$ cat config.mk
export PLATFORM = ihp-sg13g2
export DESIGN_NAME = uart_tx_flat
export DESIGN_NICKNAME = d
export VERILOG_FILES = /design/src/rtl/uart_pkg.sv /design/src/rtl/uart_tx_if.sv /design/src/rtl/uart_tx.sv /design/src/flat_wrapper.sv
export SDC_FILE = /design/constraint.sdc
export NUM_CORES = 1
export LEC_CHECK = 0
export ABC_CLOCK_PERIOD_IN_PS = 900
export BUFFER_PORTS_ARGS = -buffer_cell sg13g2_buf_2
export CAP_MARGIN = 20
export CORE_UTILIZATION = 50
export DETAILED_ROUTE_END_ITERATION = 8
export HOLD_SLACK_MARGIN = 0.15
export PLACE_DENSITY = 0.77
export REMOVE_ABC_BUFFERS = 1
export SETUP_SLACK_MARGIN = 0.4
export SYNTH_ARGS = -nofsm -noshare
export SYNTH_HDL_FRONTEND = slang
export SYNTH_SLANG_ARGS = --single-unit
$ cat constraint.sdc
create_clock -name clk -period 0.9 [get_ports clk]
set_input_delay 0.18 -clock clk [delete_from_list [all_inputs] [get_ports clk]]
set_output_delay 0.18 -clock clk [all_outputs]
set_load 0.03 [all_outputs]
$ cat src/rtl/uart_pkg.sv
// Shared UART definitions: transmitter state encoding, parity constants and parity helper.
// Combinational helpers only; no latency.
// No flow control lives here; both uart_tx and uart_rx import this package.
package uart_pkg;

    typedef enum logic [2:0] {
        IDLE,
        START,
        DATA,
        PARITY,
        STOP
    } tx_state_t;

    localparam logic PARITY_ODD  = 1'b0;
    localparam logic PARITY_EVEN = 1'b1;

    // Widest data word the frame format supports; narrower words are zero-extended,
    // which leaves the XOR reduction unchanged.
    localparam int UART_MAX_SIZE = 9;

    // Parity bit for a data word: even parity is the XOR of the bits, odd is its inverse.
    function automatic logic uart_parity(input logic [UART_MAX_SIZE-1:0] data,
                                         input logic                     ptype);
        return (ptype == PARITY_EVEN) ? ^data : ~^data;
    endfunction

endpackage

$ cat src/rtl/uart_tx_if.sv
// Parallel word handshake into the UART transmitter, with the per-frame parity controls.
// No latency; pure signal bundle.
// tx_ready is driven by the transmitter; a word moves on tx_valid && tx_ready at a clock edge.
interface uart_tx_if #(
    parameter int UART_SIZE = 8
);
    logic [UART_SIZE-1:0] tx_data;
    logic                 tx_valid;
    logic                 tx_ready;
    logic                 parity_enable;
    logic                 parity_type;

    modport master (
        output tx_data,
        output tx_valid,
        output parity_enable,
        output parity_type,
        input  tx_ready
    );

    modport slave (
        input  tx_data,
        input  tx_valid,
        input  parity_enable,
        input  parity_type,
        output tx_ready
    );
endinterface

$ cat src/rtl/uart_tx.sv
// UART transmitter: start bit, UART_SIZE data bits LSB first, optional parity, one stop bit.
// Frame lasts 2 + UART_SIZE + parity baud_tick periods after the accept edge; all outputs registered.
// tx_ready only in IDLE (and with CTS high when UART_TX_CTS_EN is defined); tx_valid ignored while busy.
module uart_tx
    import uart_pkg::*;
#(
    parameter int UART_SIZE = 8
) (
    input  logic       clk,
    input  logic       reset,
    input  logic       baud_tick,
    output logic       phase_accum_reset,
    input  logic       CTS,
    output logic       TX,
    output logic       busy,
    output logic       tx_done,
    uart_tx_if.slave   bus
);

    localparam int                CNT_W    = $clog2(UART_SIZE);
    localparam logic [CNT_W-1:0]  LAST_BIT = CNT_W'(UART_SIZE - 1);

    tx_state_t            state_q, state_d;
    logic [UART_SIZE-1:0] shift_q, shift_d;
    logic [CNT_W-1:0]     cnt_q, cnt_d;
    logic                 par_bit_q, par_bit_d;
    logic                 par_en_q, par_en_d;
    logic                 tx_q, tx_d;
    logic                 busy_q, busy_d;
    logic                 done_q, done_d;
    logic                 par_rst_q, par_rst_d;

    logic                 ready;
    logic                 accept;

`ifdef UART_TX_CTS_EN
    // A new frame may only begin while the peer signals clear-to-send; a frame
    // already under way is never interrupted by CTS.
    assign ready = (state_q == IDLE) && CTS;
`else
    logic cts_unused;
    assign cts_unused = CTS;
    assign ready      = (state_q == IDLE);
`endif

    assign accept       = bus.tx_valid && ready;
    assign bus.tx_ready = ready;

    assign TX                = tx_q;
    assign busy              = busy_q;
    assign tx_done           = done_q;
    assign phase_accum_reset = par_rst_q;

    // Next-state and next-output logic for the frame sequencer.
    always_comb begin
        state_d   = state_q;
        shift_d   = shift_q;
        cnt_d     = cnt_q;
        par_bit_d = par_bit_q;
        par_en_d  = par_en_q;
        tx_d      = tx_q;
        busy_d    = busy_q;
        done_d    = 1'b0;
        par_rst_d = 1'b0;

        case (state_q)
            IDLE: begin
                tx_d   = 1'b1;
                busy_d = 1'b0;
                // baud_tick is deliberately not looked at here: the start bit
                // period begins at the accept edge, not at a stray tick.
                if (accept) begin
                    shift_d   = bus.tx_data;
                    par_en_d  = bus.parity_enable;
                    par_bit_d = uart_parity(UART_MAX_SIZE'(bus.tx_data), bus.parity_type);
                    state_d   = START;
                    tx_d      = 1'b0;
                    busy_d    = 1'b1;
                    par_rst_d = 1'b1;
                end
            end

            START: begin
                if (baud_tick) begin
                    state_d = DATA;
                    tx_d    = shift_q[0];
                    cnt_d   = '0;
                end
            end

            DATA: begin
                if (baud_tick) begin
                    if (cnt_q != LAST_BIT) begin
                        shift_d = shift_q >> 1;
                        tx_d    = shift_q[1];
                        cnt_d   = cnt_q + 1'b1;
                    end else if (par_en_q) begin
                        state_d = PARITY;
                        tx_d    = par_bit_q;
                    end else begin
                        state_d = STOP;
                        tx_d    = 1'b1;
                    end
                end
            end

            PARITY: begin
                if (baud_tick) begin
                    state_d = STOP;
                    tx_d    = 1'b1;
                end
            end

            STOP: begin
                if (baud_tick) begin
                    state_d = IDLE;
                    tx_d    = 1'b1;
                    busy_d  = 1'b0;
                    done_d  = 1'b1;
                end
            end

            default: begin
                state_d = IDLE;
                tx_d    = 1'b1;
                busy_d  = 1'b0;
            end
        endcase
    end

    // Frame state and registered outputs; reset aborts any frame with the line held high.
    always_ff @(posedge clk or posedge reset) begin
        if (reset) begin
            state_q   <= IDLE;
            shift_q   <= '0;
            cnt_q     <= '0;
            par_bit_q <= 1'b0;
            par_en_q  <= 1'b0;
            tx_q      <= 1'b1;
            busy_q    <= 1'b0;
            done_q    <= 1'b0;
            par_rst_q <= 1'b0;
        end else begin
            state_q   <= state_d;
            shift_q   <= shift_d;
            cnt_q     <= cnt_d;
            par_bit_q <= par_bit_d;
            par_en_q  <= par_en_d;
            tx_q      <= tx_d;
            busy_q    <= busy_d;
            done_q    <= done_d;
            par_rst_q <= par_rst_d;
        end
    end

endmodule

$ cat src/flat_wrapper.sv
// flat-port wrapper written by rule: the top's interface ports become plain ports
module uart_tx_flat import uart_pkg::*;
#(
    parameter int UART_SIZE = 8
)
  (clk, reset, baud_tick, phase_accum_reset, CTS, TX, busy, tx_done, bus_tx_data, bus_tx_valid, bus_parity_enable, bus_parity_type, bus_tx_ready);
  uart_tx_if #(.UART_SIZE(UART_SIZE)) bus_i ();
  input  logic clk;
  input  logic reset;
  input  logic baud_tick;
  output logic phase_accum_reset;
  input  logic CTS;
  output logic TX;
  output logic busy;
  output logic tx_done;
  input wire logic [$bits(bus_i.tx_data)-1:0] bus_tx_data;
  input wire logic [$bits(bus_i.tx_valid)-1:0] bus_tx_valid;
  input wire logic [$bits(bus_i.parity_enable)-1:0] bus_parity_enable;
  input wire logic [$bits(bus_i.parity_type)-1:0] bus_parity_type;
  output wire logic [$bits(bus_i.tx_ready)-1:0] bus_tx_ready;
  assign bus_i.tx_data = bus_tx_data;
  assign bus_i.tx_valid = bus_tx_valid;
  assign bus_i.parity_enable = bus_parity_enable;
  assign bus_i.parity_type = bus_parity_type;
  assign bus_tx_ready = bus_i.tx_ready;
  uart_tx #(.UART_SIZE(UART_SIZE)) u_core (.clk(clk), .reset(reset), .baud_tick(baud_tick), .phase_accum_reset(phase_accum_reset), .CTS(CTS), .TX(TX), .busy(busy), .tx_done(tx_done), .bus(bus_i));
endmodule
==> After elaboration in Yosys (flattened, before gate mapping) <==
Cells that the tools add are included.
Widths: inputs -> output; s select.
{ "totals": {"latch_bits": 0, "ff_bits": 20, "romBits": 0, "mem_count": 0, "inputBits": 15, "ram_bits": 0} }
{ "op_classes": {"n_mul": 0, "n_shift": 0, "bitwise": 1, "reduce_logical": 14, "muxes": 29, "n_div": 0, "order_cmp": 0, "addsub": 1, "eq_ne": 13} }
{ "ops": {"columns": ["operator", "n"], "rows": [
  ["$mux 3", 9],
  ["$mux 8", 3],
  ["$pmux 8 s2", 1],
  ["$pmux 3 s5", 1],
  ["$mux 1", 12],
  ["$ne 2x2->1 const B", 6],
  ["$reduce_xnor 9->1", 1],
  ["$reduce_xor 9->1", 1],
  ["$reduce_and 4->1", 2],
  ["$eq 3x2->1 const B", 2],
  ["$pmux 3 s2", 1],
  ["$reduce_and 6->1", 1],
  ["$ne 2x1->1 const B", 2],
  ["$pmux 1 s4", 1],
  ["$reduce_and 2->1", 2],
  ["$reduce_bool 2->1", 2],
  ["$add 3x1->3 const B", 1],
  ["$eq 3x1->1 const B", 1],
  ["$eq 3x3->1 const B", 1],
  ["$logic_not 3->1", 1],
  ["$ne 3x3->1 const B", 1],
  ["$pmux 1 s3", 1],
  ["$reduce_and 3->1", 1],
  ["$reduce_or 3->1", 1],
  ["other kinds (3)", 3]
]} }

==> Longest topological paths before layout <==
Gate-level depths: netlist (run 1).
{ "depth": {"word_depth": 4, "mapped_depth": 6, "ltp_nobuf": 5} }

==> Least setup slack after synthesis (run 1) <==
No wires, ideal clock.
{ "synth_path": {"path_kind": "register -> register", "start": "register u_core.state_q[1]", "end": "register u_core.shift_q[0]", "arrival_time_ns": 0.941, "t_required_ns": 0.778, "synth_period_minus_slack_ns": 1.063, "stages_incl_launch_ff": 6, "path_slack_ns": -0.163, "path_cell_list": "dfrbpq_1 buf_8 nor3_2 nand2_2 nand2_2 mux2_1"} }
{ "synth_via": {"elab_chain_cells": 4} }
{ "synth_rtl": {"columns": ["item", "line", "text"], "rows": [
  ["from (decl)", "uart_tx.sv:23", "tx_state_t state_q, state_d;"],
  ["from (signal assigned)", "uart_tx.sv:144", "state_q <= state_d;"],
  ["$logic_not 3->1 *", "uart_tx.sv:43", "assign ready = (state_q == IDLE);"],
  ["named net bus_tx_ready", "flat_wrapper.sv:20", "output wire logic [$bits(bus_i.tx_ready)-1:0] bus_tx_ready;"],
  ["$logic_and 1x1->1", "uart_tx.sv:46", "assign accept = bus.tx_valid && ready;"],
  ["$ne 2x2->1 (no source line)", null, null],
  ["$reduce_and 4->1 (no source line)", null, null],
  ["to (signal assigned)", "uart_tx.sv:145", "shift_q <= shift_d;"],
  ["to (decl)", "uart_tx.sv:24", "logic [UART_SIZE-1:0] shift_q, shift_d;"]
]} }
Mark *: on every way through the listed nets, which the timed path passes. The rest lies on a longest branch.
A chain may end at the register's enable or synchronous reset.

==> Worst setup path after layout (run 1) <==
{ "layout_path": {"start": "register u_core.state_q[1]", "end": "register u_core.shift_q[5]"} }
{ "layout_via": {"elab_chain_cells": 4} }
{ "layout_rtl": {"columns": ["item", "line"], "rows": [
  ["$logic_not 3->1", "uart_tx.sv:43, uart_tx.sv:66"],
  ["$logic_and 1x1->1", "uart_tx.sv:46"],
  ["$ne 2x2->1 (no source line)", null],
  ["$reduce_and 4->1 (no source line)", null]
]} }
Several ways; a longest one is shown, not always the timed one.

==> run summary, run 1 <==
Critical path
• 8 — largest fanout on the critical path
• flip-flop — kind of start point of the critical path
• flip-flop — Critical Path Sink Type
• simple AND/OR/NAND/NOR gates — Largest delay share family, worst path
• 0.98 ns — data required time of the critical path
• u_core.shift_q[5] — capture point of the worst reg-to-reg path
• sg13g2_dfrbpq_2 — crit path max-delay cell type
• 0.21 ns — Crit path largest cell delay
• -0.06 ns — r2r setup slk
• 6 — Reg2Reg Depth
• sg13g2_nand2_2 — library cell appearing most often on the critical path
• 2 — worst path buffer plus inverter count
• u_core.state_q[1] — reg2reg start
• reg -> reg — critical path type
• buf_8 > nor3_2 > buf_1 > nand2_2 > nand2_2 > mux2_1 — list of cells traversed by the critical path
• 1.04 ns — arrival time at the worst endpoint

Placement
• 0.4902 — weighted congestion at the end of routability-driven global placement
• 18 — quantity of I/O buffers inserted on ports
• -0.09525 ns — Worst Setup Slack post-DPL
• 2736 um — dpl hpwl
• 2319 um2 — instance area after placement

STA
• true — RSZ-0062 raised after global routing
• 1.069 — part of the cycle the worst path needs
• 0.9619 ns — final worst path period need
• 0 — number of max-fanout violations in the final report
• 0.9254 — tightest slew margin relative to the limit
• 1040 MHz — fmax
• 0.1872 ns — Least-Margin Pin Slew
• 10 — Final Setup Violations
• 0 — number of slew-limit violations in the final report
• 0 — final count of hold timing violations
• -0.06186 ns — setup slack after layout
• 0.005394 ns — clock tree skew after final layout

Clocking
• 2 — clock tree buffer depth
• 2 — htree depth
• 20 — Clock Sink Count
• 5 — CTS Buf Count
• 0.19 ns — clock latency on the worst-skew pair
• 0.06 ns — CTS clock-pin slew for the worst setup and hold paths
• done — CTS tree
• 0 — number of hold buffers added after cts
• sg13g2_buf_2 — Root Driver

Flow run
• 0 — # Max-Cap Violations

Floorplan
• 20 — num ports
• 16 — Std-Cell Rows
• 3774 um2 — Floorplan Core Area
• 0.5260 — initial standard-cell utilization of the core
• 9605 um2 — Total Die Area
• 98.01 um — die height
• 98.01 um — width of the die
• 0 — well tap count

Route
• 4 — first-pass detailed-route iteration total
• 228 um — Metal4 wirelength from detailed routing
• 3563 um — total wirelength of the detailed-routed design
• 1902 um — wire length on Metal2
• 5.588 — detailed-route vias per instance
• 20.96 um — detail-routed net length per standard cell
• 1432 um — Metal3 routed WL
• 0 — DRC viols
• 0 — number of nets with antenna violations after routing
• 950 — Via Count
• 90 — detailed router's first-iteration violation count

Finish
• 187 — final net count
• 2674 um2 — finished layout cell area
• 0 — final antenna diode count
• 34.74% — Syn-to-layout area delta
• 0.3471 — share of cells above drive strength 1

Yosys
• 22 — distinct cell type count after synthesis
• 17.88 um2 — Post-Synthesis Mean Instance Area
• 0.4936 — fraction of synthesized cell area taken by the top area cell type
• sg13g2_dfrbpq_1 (49%), sg13g2_mux2_1 (14%), sg13g2_xnor2_1 (5.1%), sg13g2_nor2_1 (3.7%), sg13g2_o21ai_1 (3.7%) — top cells by area in the synthesized netlist
• 1 — YS warnings
• 20 — number of synthesized register bits
• 0.4936 — share of synthesized area occupied by flip-flops and latches
• sg13g2_dfrbpq_1 — area leader, netlist
• sg13g2_dfrbpq_1 — dominant register cell in the synthesized netlist
• sg13g2_dfrbpq_1 — most frequently used cell type in the post-synthesis netlist
• 1985 um2 — area of the mapped netlist
• 111 — synthesized netlist cell count
• sg13g2_dfrbpq_1 (20), sg13g2_mux2_1 (15), sg13g2_nor2_1 (10) — top cells by count, synth

Global routing
• 0.1655 — Metal2 Track Usage GR
• 0.05849 — Total GRT Usage
• 0.07853 — GR Metal3 Demand/Resource
• 9 — largest net degree at the start of global routing
• 0.002095 — Metal4 Use GR
• 0 — overflow left after global routing
• 0 — number of antenna violations at the first check in global routing
• 5911 um — global-route wire length before repair
• 985 — via count of the first global-routing pass
• Metal2 — busiest layer in global routing

Hold path
• in -> reg — type of the tightest min-delay check
• u_core.par_en_q — Hold Path End
• 2 — Worst Hold Path Cells
• bus_parity_enable — Min-Delay Startpoint

Run status
• finished, violations left — status
• negative setup slack — failing checks

Power and ir drop
• 1474 nW/um2 — power per cell area
• 92.67 nW — reported leakage power
• 15,310 uV — Peak supply drop

-- through the flow --
step | cells | utilization | hold slack [ns] | setup TNS [ns] | total power [mW]
3_5_place_dp | 151 | 0.6144 | 0.2762 | -0.7323 | 3.235
2_1_floorplan | 108 | - | 0.2625 | -1.857 | 2.737
6_report | 170 | 0.7087 | 0.1774 | -0.5343 | 3.942
5_1_grt | 170 | 0.7087 | 0.1491 | -1.615 | 4.177
3_3_place_gp | 151 | 0.6144 | 0.2748 | -0.1541 | 3.172
4_1_cts | 164 | 0.6721 | 0.1665 | -0.4932 | 3.773
-- layout by cell type (no fill, tap or decap), types with 2 or more instances in the layout --
cell type,count
sg13g2_nand2b_1,2
sg13g2_a21oi_1,5
sg13g2_nand2_1,8
sg13g2_nand2_2,3
sg13g2_nor2b_1,2
sg13g2_dfrbpq_1,14
sg13g2_inv_1,7
sg13g2_nor2_1,5
sg13g2_nand2b_2,2
sg13g2_o21ai_1,8
sg13g2_dfrbpq_2,6
sg13g2_buf_8,11
sg13g2_buf_2,24
sg13g2_nor3_2,2
sg13g2_xnor2_1,7
sg13g2_a21oi_2,2
sg13g2_xor2_1,2
sg13g2_nor2_2,6
sg13g2_buf_4,2
sg13g2_mux2_1,15
sg13g2_buf_1,25
sg13g2_nand3_1,6
-- power breakdown --
group / switching, mW / internal [mW]
logic: 0.715 / 1.01
clock network: 0.182 / 0.111
registers: 0.163 / 1.76
total: 1.06 / 2.88
-- worst max-delay path by stage --
| stage | start | end | slack (ns) | cells past startpoint |
|---|---|---|---|---|
| finish | u_core.state_q[1] | u_core.shift_q[5] | -0.06 | 6 |
| global route | u_core.state_q[2] | u_core.shift_q[0] | -0.14 | 5 |
| CTS | u_core.state_q[2] | u_core.shift_q[6] | -0.06 | 6 |
| detailed placement | u_core.state_q[2] | u_core.shift_q[6] | -0.1 | 5 |
| global placement | u_core.state_q[2] | u_core.shift_q[6] | -0.02 | 5 |
| floorplan | u_core.state_q[1] | u_core.shift_q[0] | -0.24 | 5 |
-- per-layer routing --
layer,part of all wire,vias to the layer above
Metal3,0.40,40
Metal1,-,508
Metal2,0.53,402
Metal4,0.064,0
Metal5,0,-
-- registers in the layout (all words and copies together) (netlist names) --
register / cells
u_core.par_bit_q: 1
u_core.par_en_q: 1
u_core.TX: 1
u_core.busy: 1
u_core.phase_accum_reset: 1
u_core.shift_q: 8
u_core.tx_done: 1
u_core.state_q: 3
u_core.cnt_q: 3
-- area by class of cell --
cell class | count | area [um2]
timing repair buffer | 57 | 642.3
sequential | 20 | 990.7
fill | 170 | 1100
inverter | 8 | 45.36
multi-input combinational | 80 | 950.7
clock buffer | 5 | 45.36
-- what timing repair did --
| action | CTS | global route |
|---|---|---|
| cloned | 0 | 0 |
| hold endpoints to repair | 0 | 1 |
| endpoints found under the setup margin | 25 | 28 |
| setup buffers | 8 | 6 |
| gates resized for setup | 22 | 18 |
| pin swaps | 16 | 10 |
-- kinds of logic (layout without fill, tap and decap cells) --
| family | Yosys count | in the layout | share of synthesized area |
|---|---|---|---|
| and+or+nand+nor | 38 | 38 | 0.1627 |
| DFF | 20 | 20 | 0.4936 |
| AOI/OAI and AO/OA | 18 | 18 | 0.08773 |
| muxes | 15 | 15 | 0.1371 |
| buffers and inverters | 11 | 70 | 0.05302 |
| xor gates and xnor gates | 9 | 9 | 0.06581 |
(Power assumes the default switching activity.)
==> run 2: changes to the inputs <==
--- a/config.mk
+++ b/config.mk
@@ -8,10 +8,13 @@
 export ABC_CLOCK_PERIOD_IN_PS = 900
 export BUFFER_PORTS_ARGS = -buffer_cell sg13g2_buf_2
 export CAP_MARGIN = 20
-export CORE_UTILIZATION = 50
+export CELL_PAD_IN_SITES_DETAIL_PLACEMENT = 0
+export CELL_PAD_IN_SITES_GLOBAL_PLACEMENT = 2
+export CORE_ASPECT_RATIO = 1.5
+export CORE_UTILIZATION = 34
 export DETAILED_ROUTE_END_ITERATION = 8
 export HOLD_SLACK_MARGIN = 0.15
-export PLACE_DENSITY = 0.77
+export PLACE_DENSITY = 0.78
 export REMOVE_ABC_BUFFERS = 1
 export SETUP_SLACK_MARGIN = 0.4
 export SYNTH_ARGS = -nofsm -noshare
==> run 2 against run 1 <==
  * Sequential share of layout area decreased by 0.64 points
  * The run still ends with negative setup slack unresolved
  * Largest power group unchanged
  * Sequential power is essentially flat
  * Sequential cell count unchanged
  * Clock skew decreased by 0.00082 ns
  * Power grew 3.7%
  * Combinational power grew 2%
==> run summary, run 2 (synthesis gave the netlist of run 1 again) <==
Run status
• finished, violations left — status
• negative setup slack — failing checks

Finish
• 0.3793 — share of cells above drive strength 1
• 191 — final net count
• u_core.shift_q x8, u_core.cnt_q x3, u_core.state_q x3 — Largest regs
• u_core.shift_q — Largest Register
• 0 — final antenna diode count
• sg13g2_buf_2 (26), sg13g2_buf_1 (25), sg13g2_mux2_1 (15), sg13g2_dfrbpq_1 (15), sg13g2_buf_8 (9) — highest-count cells in the layout ignoring fill and taps
• 8 — max FFs per register
• 2716 um2 — finished layout cell area
• 36.84% — Syn-to-layout area delta
• 0.4835 — final core utilization
• 174 — final non-filler cell total
• sg13g2_buf_2 — most common cell after layout, fill and taps aside
• 340 — # fillers

STA
• -0.5505 ns — Setup TNS Final
• 0 — number of slew-limit violations in the final report
• 0.2108 ns — Least-Margin Pin Slew
• 1044 MHz — fmax
• 16 — Final Setup Violations
• true — RSZ-0062 raised after global routing
• 1.064 — part of the cycle the worst path needs
• -0.05786 ns — setup slack after layout
• 0.9159 — tightest slew margin relative to the limit
• 0.9579 ns — final worst path period need
• 0 — number of max-fanout violations in the final report
• 0.004578 ns — clock tree skew after final layout
• 0 — final count of hold timing violations

Route
• 21.96 um — detail-routed net length per standard cell
• 3821 um — total wirelength of the detailed-routed design
• 99 um — Metal4 wirelength from detailed routing
• 0 — DRC viols
• 938 — Via Count
• 4 — first-pass detailed-route iteration total
• 56 — detailed router's first-iteration violation count
• 1394 um — Metal3 routed WL
• 2328 um — wire length on Metal2
• 5.391 — detailed-route vias per instance
• 0 — number of nets with antenna violations after routing

Critical path
• 1.03 ns — arrival time at the worst endpoint
• reg -> reg — critical path type
• flip-flop — Critical Path Sink Type
• 0.97 ns — data required time of the critical path
• 7 — largest fanout on the critical path
• flip-flop — kind of start point of the critical path

Clocking
• 2 — htree depth
• 2 — clock tree buffer depth
• 5 — CTS Buf Count
• 0.04 ns — CTS clock-pin slew for the worst setup and hold paths
• 20 — Clock Sink Count
• 0.19 ns — clock latency on the worst-skew pair
• done — CTS tree
• sg13g2_buf_4 — Root Driver
• 0 — number of hold buffers added after cts

Floorplan
• 12,520 um2 — Total Die Area
• 20 — num ports
• 24 — Std-Cell Rows
• 97.39 um — width of the die
• 0.3534 — initial standard-cell utilization of the core
• 5617 um2 — Floorplan Core Area
• 0 — well tap count
• 128.6 um — die height

Power and ir drop
• 198.9 nW — reported leakage power
• 1505 nW/um2 — power per cell area
• 1.102 mW — net switching power
• 0.2696 — switching share of power
• 0.430 — Comb pwr share
• 0.474 — sequential fraction of design power
• 11,730 uV — Peak supply drop
• 0.096 — share of power burned in the clock network
• 2.986 mW — cell internal pwr

Global routing
• 9 — largest net degree at the start of global routing
• 6019 um — global-route wire length before repair
• 0 — number of antenna violations at the first check in global routing
• 0 — overflow left after global routing
• 0.04642 — Total GRT Usage
• 963 — via count of the first global-routing pass

Placement
• 2350 um2 — instance area after placement
• 0.4759 — weighted congestion at the end of routability-driven global placement
• 2857 um — dpl hpwl
• 158 — count of placed standard cells including taps
• 18 — quantity of I/O buffers inserted on ports

Flow run
• 0 — # Max-Cap Violations

Hold path
• in -> reg — type of the tightest min-delay check

run 2: path summary, 6_finish.rpt:
path | startpoint | to | slack (ns) | depth (start not counted)
setup / recovery | u_core.state_q[1] | u_core.shift_q[0] | -0.06 | 6
hold / removal | bus_tx_data[7] | u_core.shift_q[7] | 0.18 | 3
setup reg to reg | u_core.state_q[1] | u_core.shift_q[0] | -0.06 | 6
hold reg to reg | u_core.par_bit_q | u_core.par_bit_q | 0.29 | 2
max in group asynchronous | reset | u_core.cnt_q[0] | 0.42 | 3
min in group asynchronous | reset | u_core.state_q[2] | 0.37 | 3
run 2: metal layers:
metal | GRT usage | up-vias | part of all wire
Metal1 | - | 517 | -
Metal5 | 0 | - | 0
Metal2 | 0.1345 | 413 | 0.61
Metal3 | 0.06152 | 8 | 0.36
Metal4 | 0 | 0 | 0.026
run 2: what timing repair did:
item                       in CTS  in global routing
resized for setup              27                 21
setup buffers                   4                  7
gates cloned                    0                  0
pin swaps                       9                 18
setup endpoints to repair      25                 28
run 2: area by class of cell:
class | instances | area, um2 | share of cell area
clock buffer | 5 | 72.58 | 0.02672
multi-input combinational | 80 | 958.0 | 0.3527
inverter | 8 | 52.62 | 0.01937
sequential | 20 | 988.8 | 0.3641
timing repair buffer | 61 | 644.1 | 0.2371
run 2: worst max-delay path, cell delays in order, from the launching register on:
cell	delay, ns
sg13g2_dfrbpq_2	0.20
sg13g2_buf_8	0.08
sg13g2_nor3_2	0.10
sg13g2_buf_2	0.10
sg13g2_nand2_2	0.06
sg13g2_nand2_2	0.11
sg13g2_mux2_1	0.19
run 2: through the flow:
stage               setup WS (ns)  power, mW  hold slack, ns
finish                   -0.05786      4.088          0.1785
global route              -0.1331      4.319          0.1679
CTS                      -0.05862      3.907          0.1653
detailed placement       -0.08304      3.268          0.2837
global placement         -0.04309      3.226          0.2771
floorplan                 -0.2431      2.737          0.2625
run 2: power groups by stage:
stage               sequential (mW)  combinational (mW)  clock (mW)
finish                         1.94                1.76       0.392
global route                   1.98                1.90       0.445
CTS                            1.93                1.57       0.405
detailed placement             1.92                1.35           0
global placement               1.91                1.32           0
floorplan                      1.96               0.780           0
==> run 3: changes to the inputs <==
--- a/config.mk
+++ b/config.mk
@@ -5,16 +5,17 @@
 export SDC_FILE = /design/constraint.sdc
 export NUM_CORES = 1
 export LEC_CHECK = 0
+export ABC_AREA = 1
 export ABC_CLOCK_PERIOD_IN_PS = 900
 export BUFFER_PORTS_ARGS = -buffer_cell sg13g2_buf_2
 export CAP_MARGIN = 20
 export CELL_PAD_IN_SITES_DETAIL_PLACEMENT = 0
 export CELL_PAD_IN_SITES_GLOBAL_PLACEMENT = 2
 export CORE_ASPECT_RATIO = 1.5
-export CORE_UTILIZATION = 34
+export CORE_UTILIZATION = 32
 export DETAILED_ROUTE_END_ITERATION = 8
 export HOLD_SLACK_MARGIN = 0.15
-export PLACE_DENSITY = 0.78
+export PLACE_DENSITY = 0.77
 export REMOVE_ABC_BUFFERS = 1
 export SETUP_SLACK_MARGIN = 0.4
 export SYNTH_ARGS = -nofsm -noshare
==> run 3 against run 2 <==
  * The run still ends with negative setup slack unresolved
  * Maximum frequency fell by 6.2%
  * Synthesized cell count rose by 24%
  * Power rose by 9.7%
  * Global-route usage fell by 0.11 points
  * Via count rose by 15%
  * Register-to-register slack got worse by 0.06 ns
  * Area after synthesis rose by 1.9%
  * Sequential power barely moved
  * Cell area rose by 7.7%
==> run summary, run 3 <==
Run status
• finished, violations left — status
• negative setup slack — failing checks

Finish
• sg13g2_buf_1 — most common cell after layout, fill and taps aside
• 0.4815 — final core utilization
• 8 — max FFs per register
• u_core.shift_q — Largest Register
• 213 — final non-filler cell total
• 2927 um2 — finished layout cell area
• 375 — # fillers
• 230 — final net count
• sg13g2_buf_1 (38), sg13g2_buf_2 (21), sg13g2_o21ai_1 (19) — highest-count cells in the layout ignoring fill and taps
• 0.3756 — share of cells above drive strength 1
• 0 — final antenna diode count
• u_core.shift_q x8, u_core.cnt_q x3, u_core.state_q x3 — Largest regs
• 44.66% — Syn-to-layout area delta

Clocking
• 0.19 ns — clock latency on the worst-skew pair
• 2 — htree depth
• 2 — clock tree buffer depth
• 20 — Clock Sink Count
• 0 — number of hold buffers added after cts
• sg13g2_buf_4 — Root Driver
• 5 — CTS Buf Count
• done — CTS tree
• 0.04 ns — CTS clock-pin slew for the worst setup and hold paths

Yosys
• sg13g2_dfrbpq_1 — dominant register cell in the synthesized netlist
• sg13g2_dfrbpq_1 (48%), sg13g2_nand2_1 (9.3%), sg13g2_o21ai_1 (8.5%), sg13g2_a21oi_1 (4.5%), sg13g2_inv_1 (4.3%) — top cells by area in the synthesized netlist
• sg13g2_dfrbpq_1 — area leader, netlist
• 0.4843 — fraction of synthesized cell area taken by the top area cell type
• sg13g2_nand2_1 (26), sg13g2_dfrbpq_1 (20), sg13g2_o21ai_1 (19) — top cells by count, synth
• 20 — number of synthesized register bits
• 138 — synthesized netlist cell count
• 14.66 um2 — Post-Synthesis Mean Instance Area
• 20 — distinct cell type count after synthesis
• sg13g2_nand2_1 — most frequently used cell type in the post-synthesis netlist
• 2023 um2 — area of the mapped netlist
• 1 — YS warnings
• 0.4843 — share of synthesized area occupied by flip-flops and latches

STA
• 0 — number of max-fanout violations in the final report
• 979.5 MHz — fmax
• -1.473 ns — Setup TNS Final
• 1.134 — part of the cycle the worst path needs
• 18 — Final Setup Violations
• 1.021 ns — final worst path period need
• 0.004027 ns — clock tree skew after final layout
• 0 — number of slew-limit violations in the final report
• 0.2786 ns — Least-Margin Pin Slew
• 0.1630 ns — worst slack on hold paths
• 0 — final count of hold timing violations
• true — RSZ-0062 raised after global routing
• 0.8889 — tightest slew margin relative to the limit
• -0.1209 ns — setup slack after layout

Placement
• 2974 um — dpl hpwl
• 18 — quantity of I/O buffers inserted on ports
• 0.4799 — weighted congestion at the end of routability-driven global placement
• 186 — count of placed standard cells including taps
• 2424 um2 — instance area after placement

Floorplan
• 99.92 um — width of the die
• 0 — well tap count
• 6078 um2 — Floorplan Core Area
• 132.4 um — die height
• 20 — num ports
• 0.3328 — initial standard-cell utilization of the core
• 13,230 um2 — Total Die Area
• 25 — Std-Cell Rows

Global routing
• 0 — number of antenna violations at the first check in global routing
• 0.04536 — Total GRT Usage
• Metal2 — busiest layer in global routing
• 9 — largest net degree at the start of global routing
• 0.1257 — Metal2 Track Usage GR
• 0 — overflow left after global routing
• 1,094 — via count of the first global-routing pass
• 0.06193 — GR Metal3 Demand/Resource
• 6408 um — global-route wire length before repair
• 0 — Metal4 Use GR

Critical path
• u_core.state_q[1] — worst setup path start
• reg -> reg — critical path type
• u_core.state_q[1] — reg2reg start
• flip-flop — Critical Path Sink Type
• 2 — worst path buffer plus inverter count
• 7 — largest fanout on the critical path
• -0.12 ns — r2r setup slk
• simple AND/OR/NAND/NOR gates — Largest delay share family, worst path
• sg13g2_dfrbpq_2 — crit path max-delay cell type
• sg13g2_nand2_2 — library cell appearing most often on the critical path
• flip-flop — kind of start point of the critical path
• 0.22 ns — Crit path largest cell delay
• inv_8 > nor2_2 > nand2_2 > nor2_2 > nand2_2 > nand2_2 > buf_8 > nand3_1 > o21ai_1 — list of cells traversed by the critical path
• 0.95 ns — data required time of the critical path
• 1.07 ns — arrival time at the worst endpoint

Route
• 0 — number of nets with antenna violations after routing
• 3939 um — total wirelength of the detailed-routed design
• 18.49 um — detail-routed net length per standard cell
• 0 — DRC viols
• 5.061 — detailed-route vias per instance
• 19 — detailed router's first-iteration violation count
• 4 — first-pass detailed-route iteration total
• 1,078 — Via Count

Power and ir drop
• 216.1 nW — reported leakage power
• 15,870 uV — Peak supply drop
• 1532 nW/um2 — power per cell area

Flow run
• 0 — # Max-Cap Violations

Hold path
• in -> reg — type of the tightest min-delay check
• bus_parity_enable — Min-Delay Startpoint

[run 3: tightest hold or removal path: stages]
cell and delay, ns:
sg13g2_buf_2 0.06, sg13g2_nand2_2 0.03, sg13g2_o21ai_1 0.04
[run 3: stage by stage]
stage	power, mW	setup slack [ns]
5_1_grt	4.783	-0.1933
4_1_cts	4.332	-0.1211
3_3_place_gp	3.383	-0.1340
2_1_floorplan	2.811	-0.1538
3_5_place_dp	3.423	-0.1420
6_report	4.483	-0.1209
[run 3: worst paths after layout]
kind	to	cells after the start
min in group asynchronous	u_core.shift_q[1]	3
setup / recovery	u_core.shift_q[7]	9
hold / removal	u_core.par_en_q	3
setup reg to reg	u_core.shift_q[7]	9
max in group asynchronous	u_core.phase_accum_reset	4
hold reg to reg	u_core.shift_q[3]	2
[run 3: kinds of logic (layout without fill, tap and decap cells)]
kind of cell | count (synthesis) | in the layout | share of synthesized area
simple gates | 59 | 59 | 0.2413
compound gates | 29 | 29 | 0.1300
buf+inv | 22 | 97 | 0.08520
flops | 20 | 20 | 0.4843
xor+xnor | 7 | 7 | 0.05022
mux | 1 | 1 | 0.008969
[run 3: per-layer routing]
metal / vias up / wire length, um
Metal4: 0 / 41
Metal5: - / 0
Metal2: 461 / 2490
Metal3: 8 / 1408
Metal1: 609 / -
[run 3: report_power, final]
| part | internal (mW) | switching, mW |
|---|---|---|
| sequential | 1.80 | 0.158 |
| combinational | 1.09 | 1.05 |
| clock | 0.204 | 0.187 |
[run 3: cell type report]
| class | count | area [um2] | share of cell area |
|---|---|---|---|
| Clock buffer | 5 | 72.58 | 0.02480 |
| Timing Repair Buffer | 72 | 772.9 | 0.2641 |
| Inverter | 20 | 147.0 | 0.05022 |
| Sequential cell | 20 | 988.8 | 0.3379 |
| Multi-Input combinational cell | 96 | 945.3 | 0.3230 |
[run 3: what timing repair did]
item,4_1_cts,5_1_grt
pin swaps,16,12
resized for setup,41,14
setup buffers,17,5
endpoints found under the setup margin,25,25
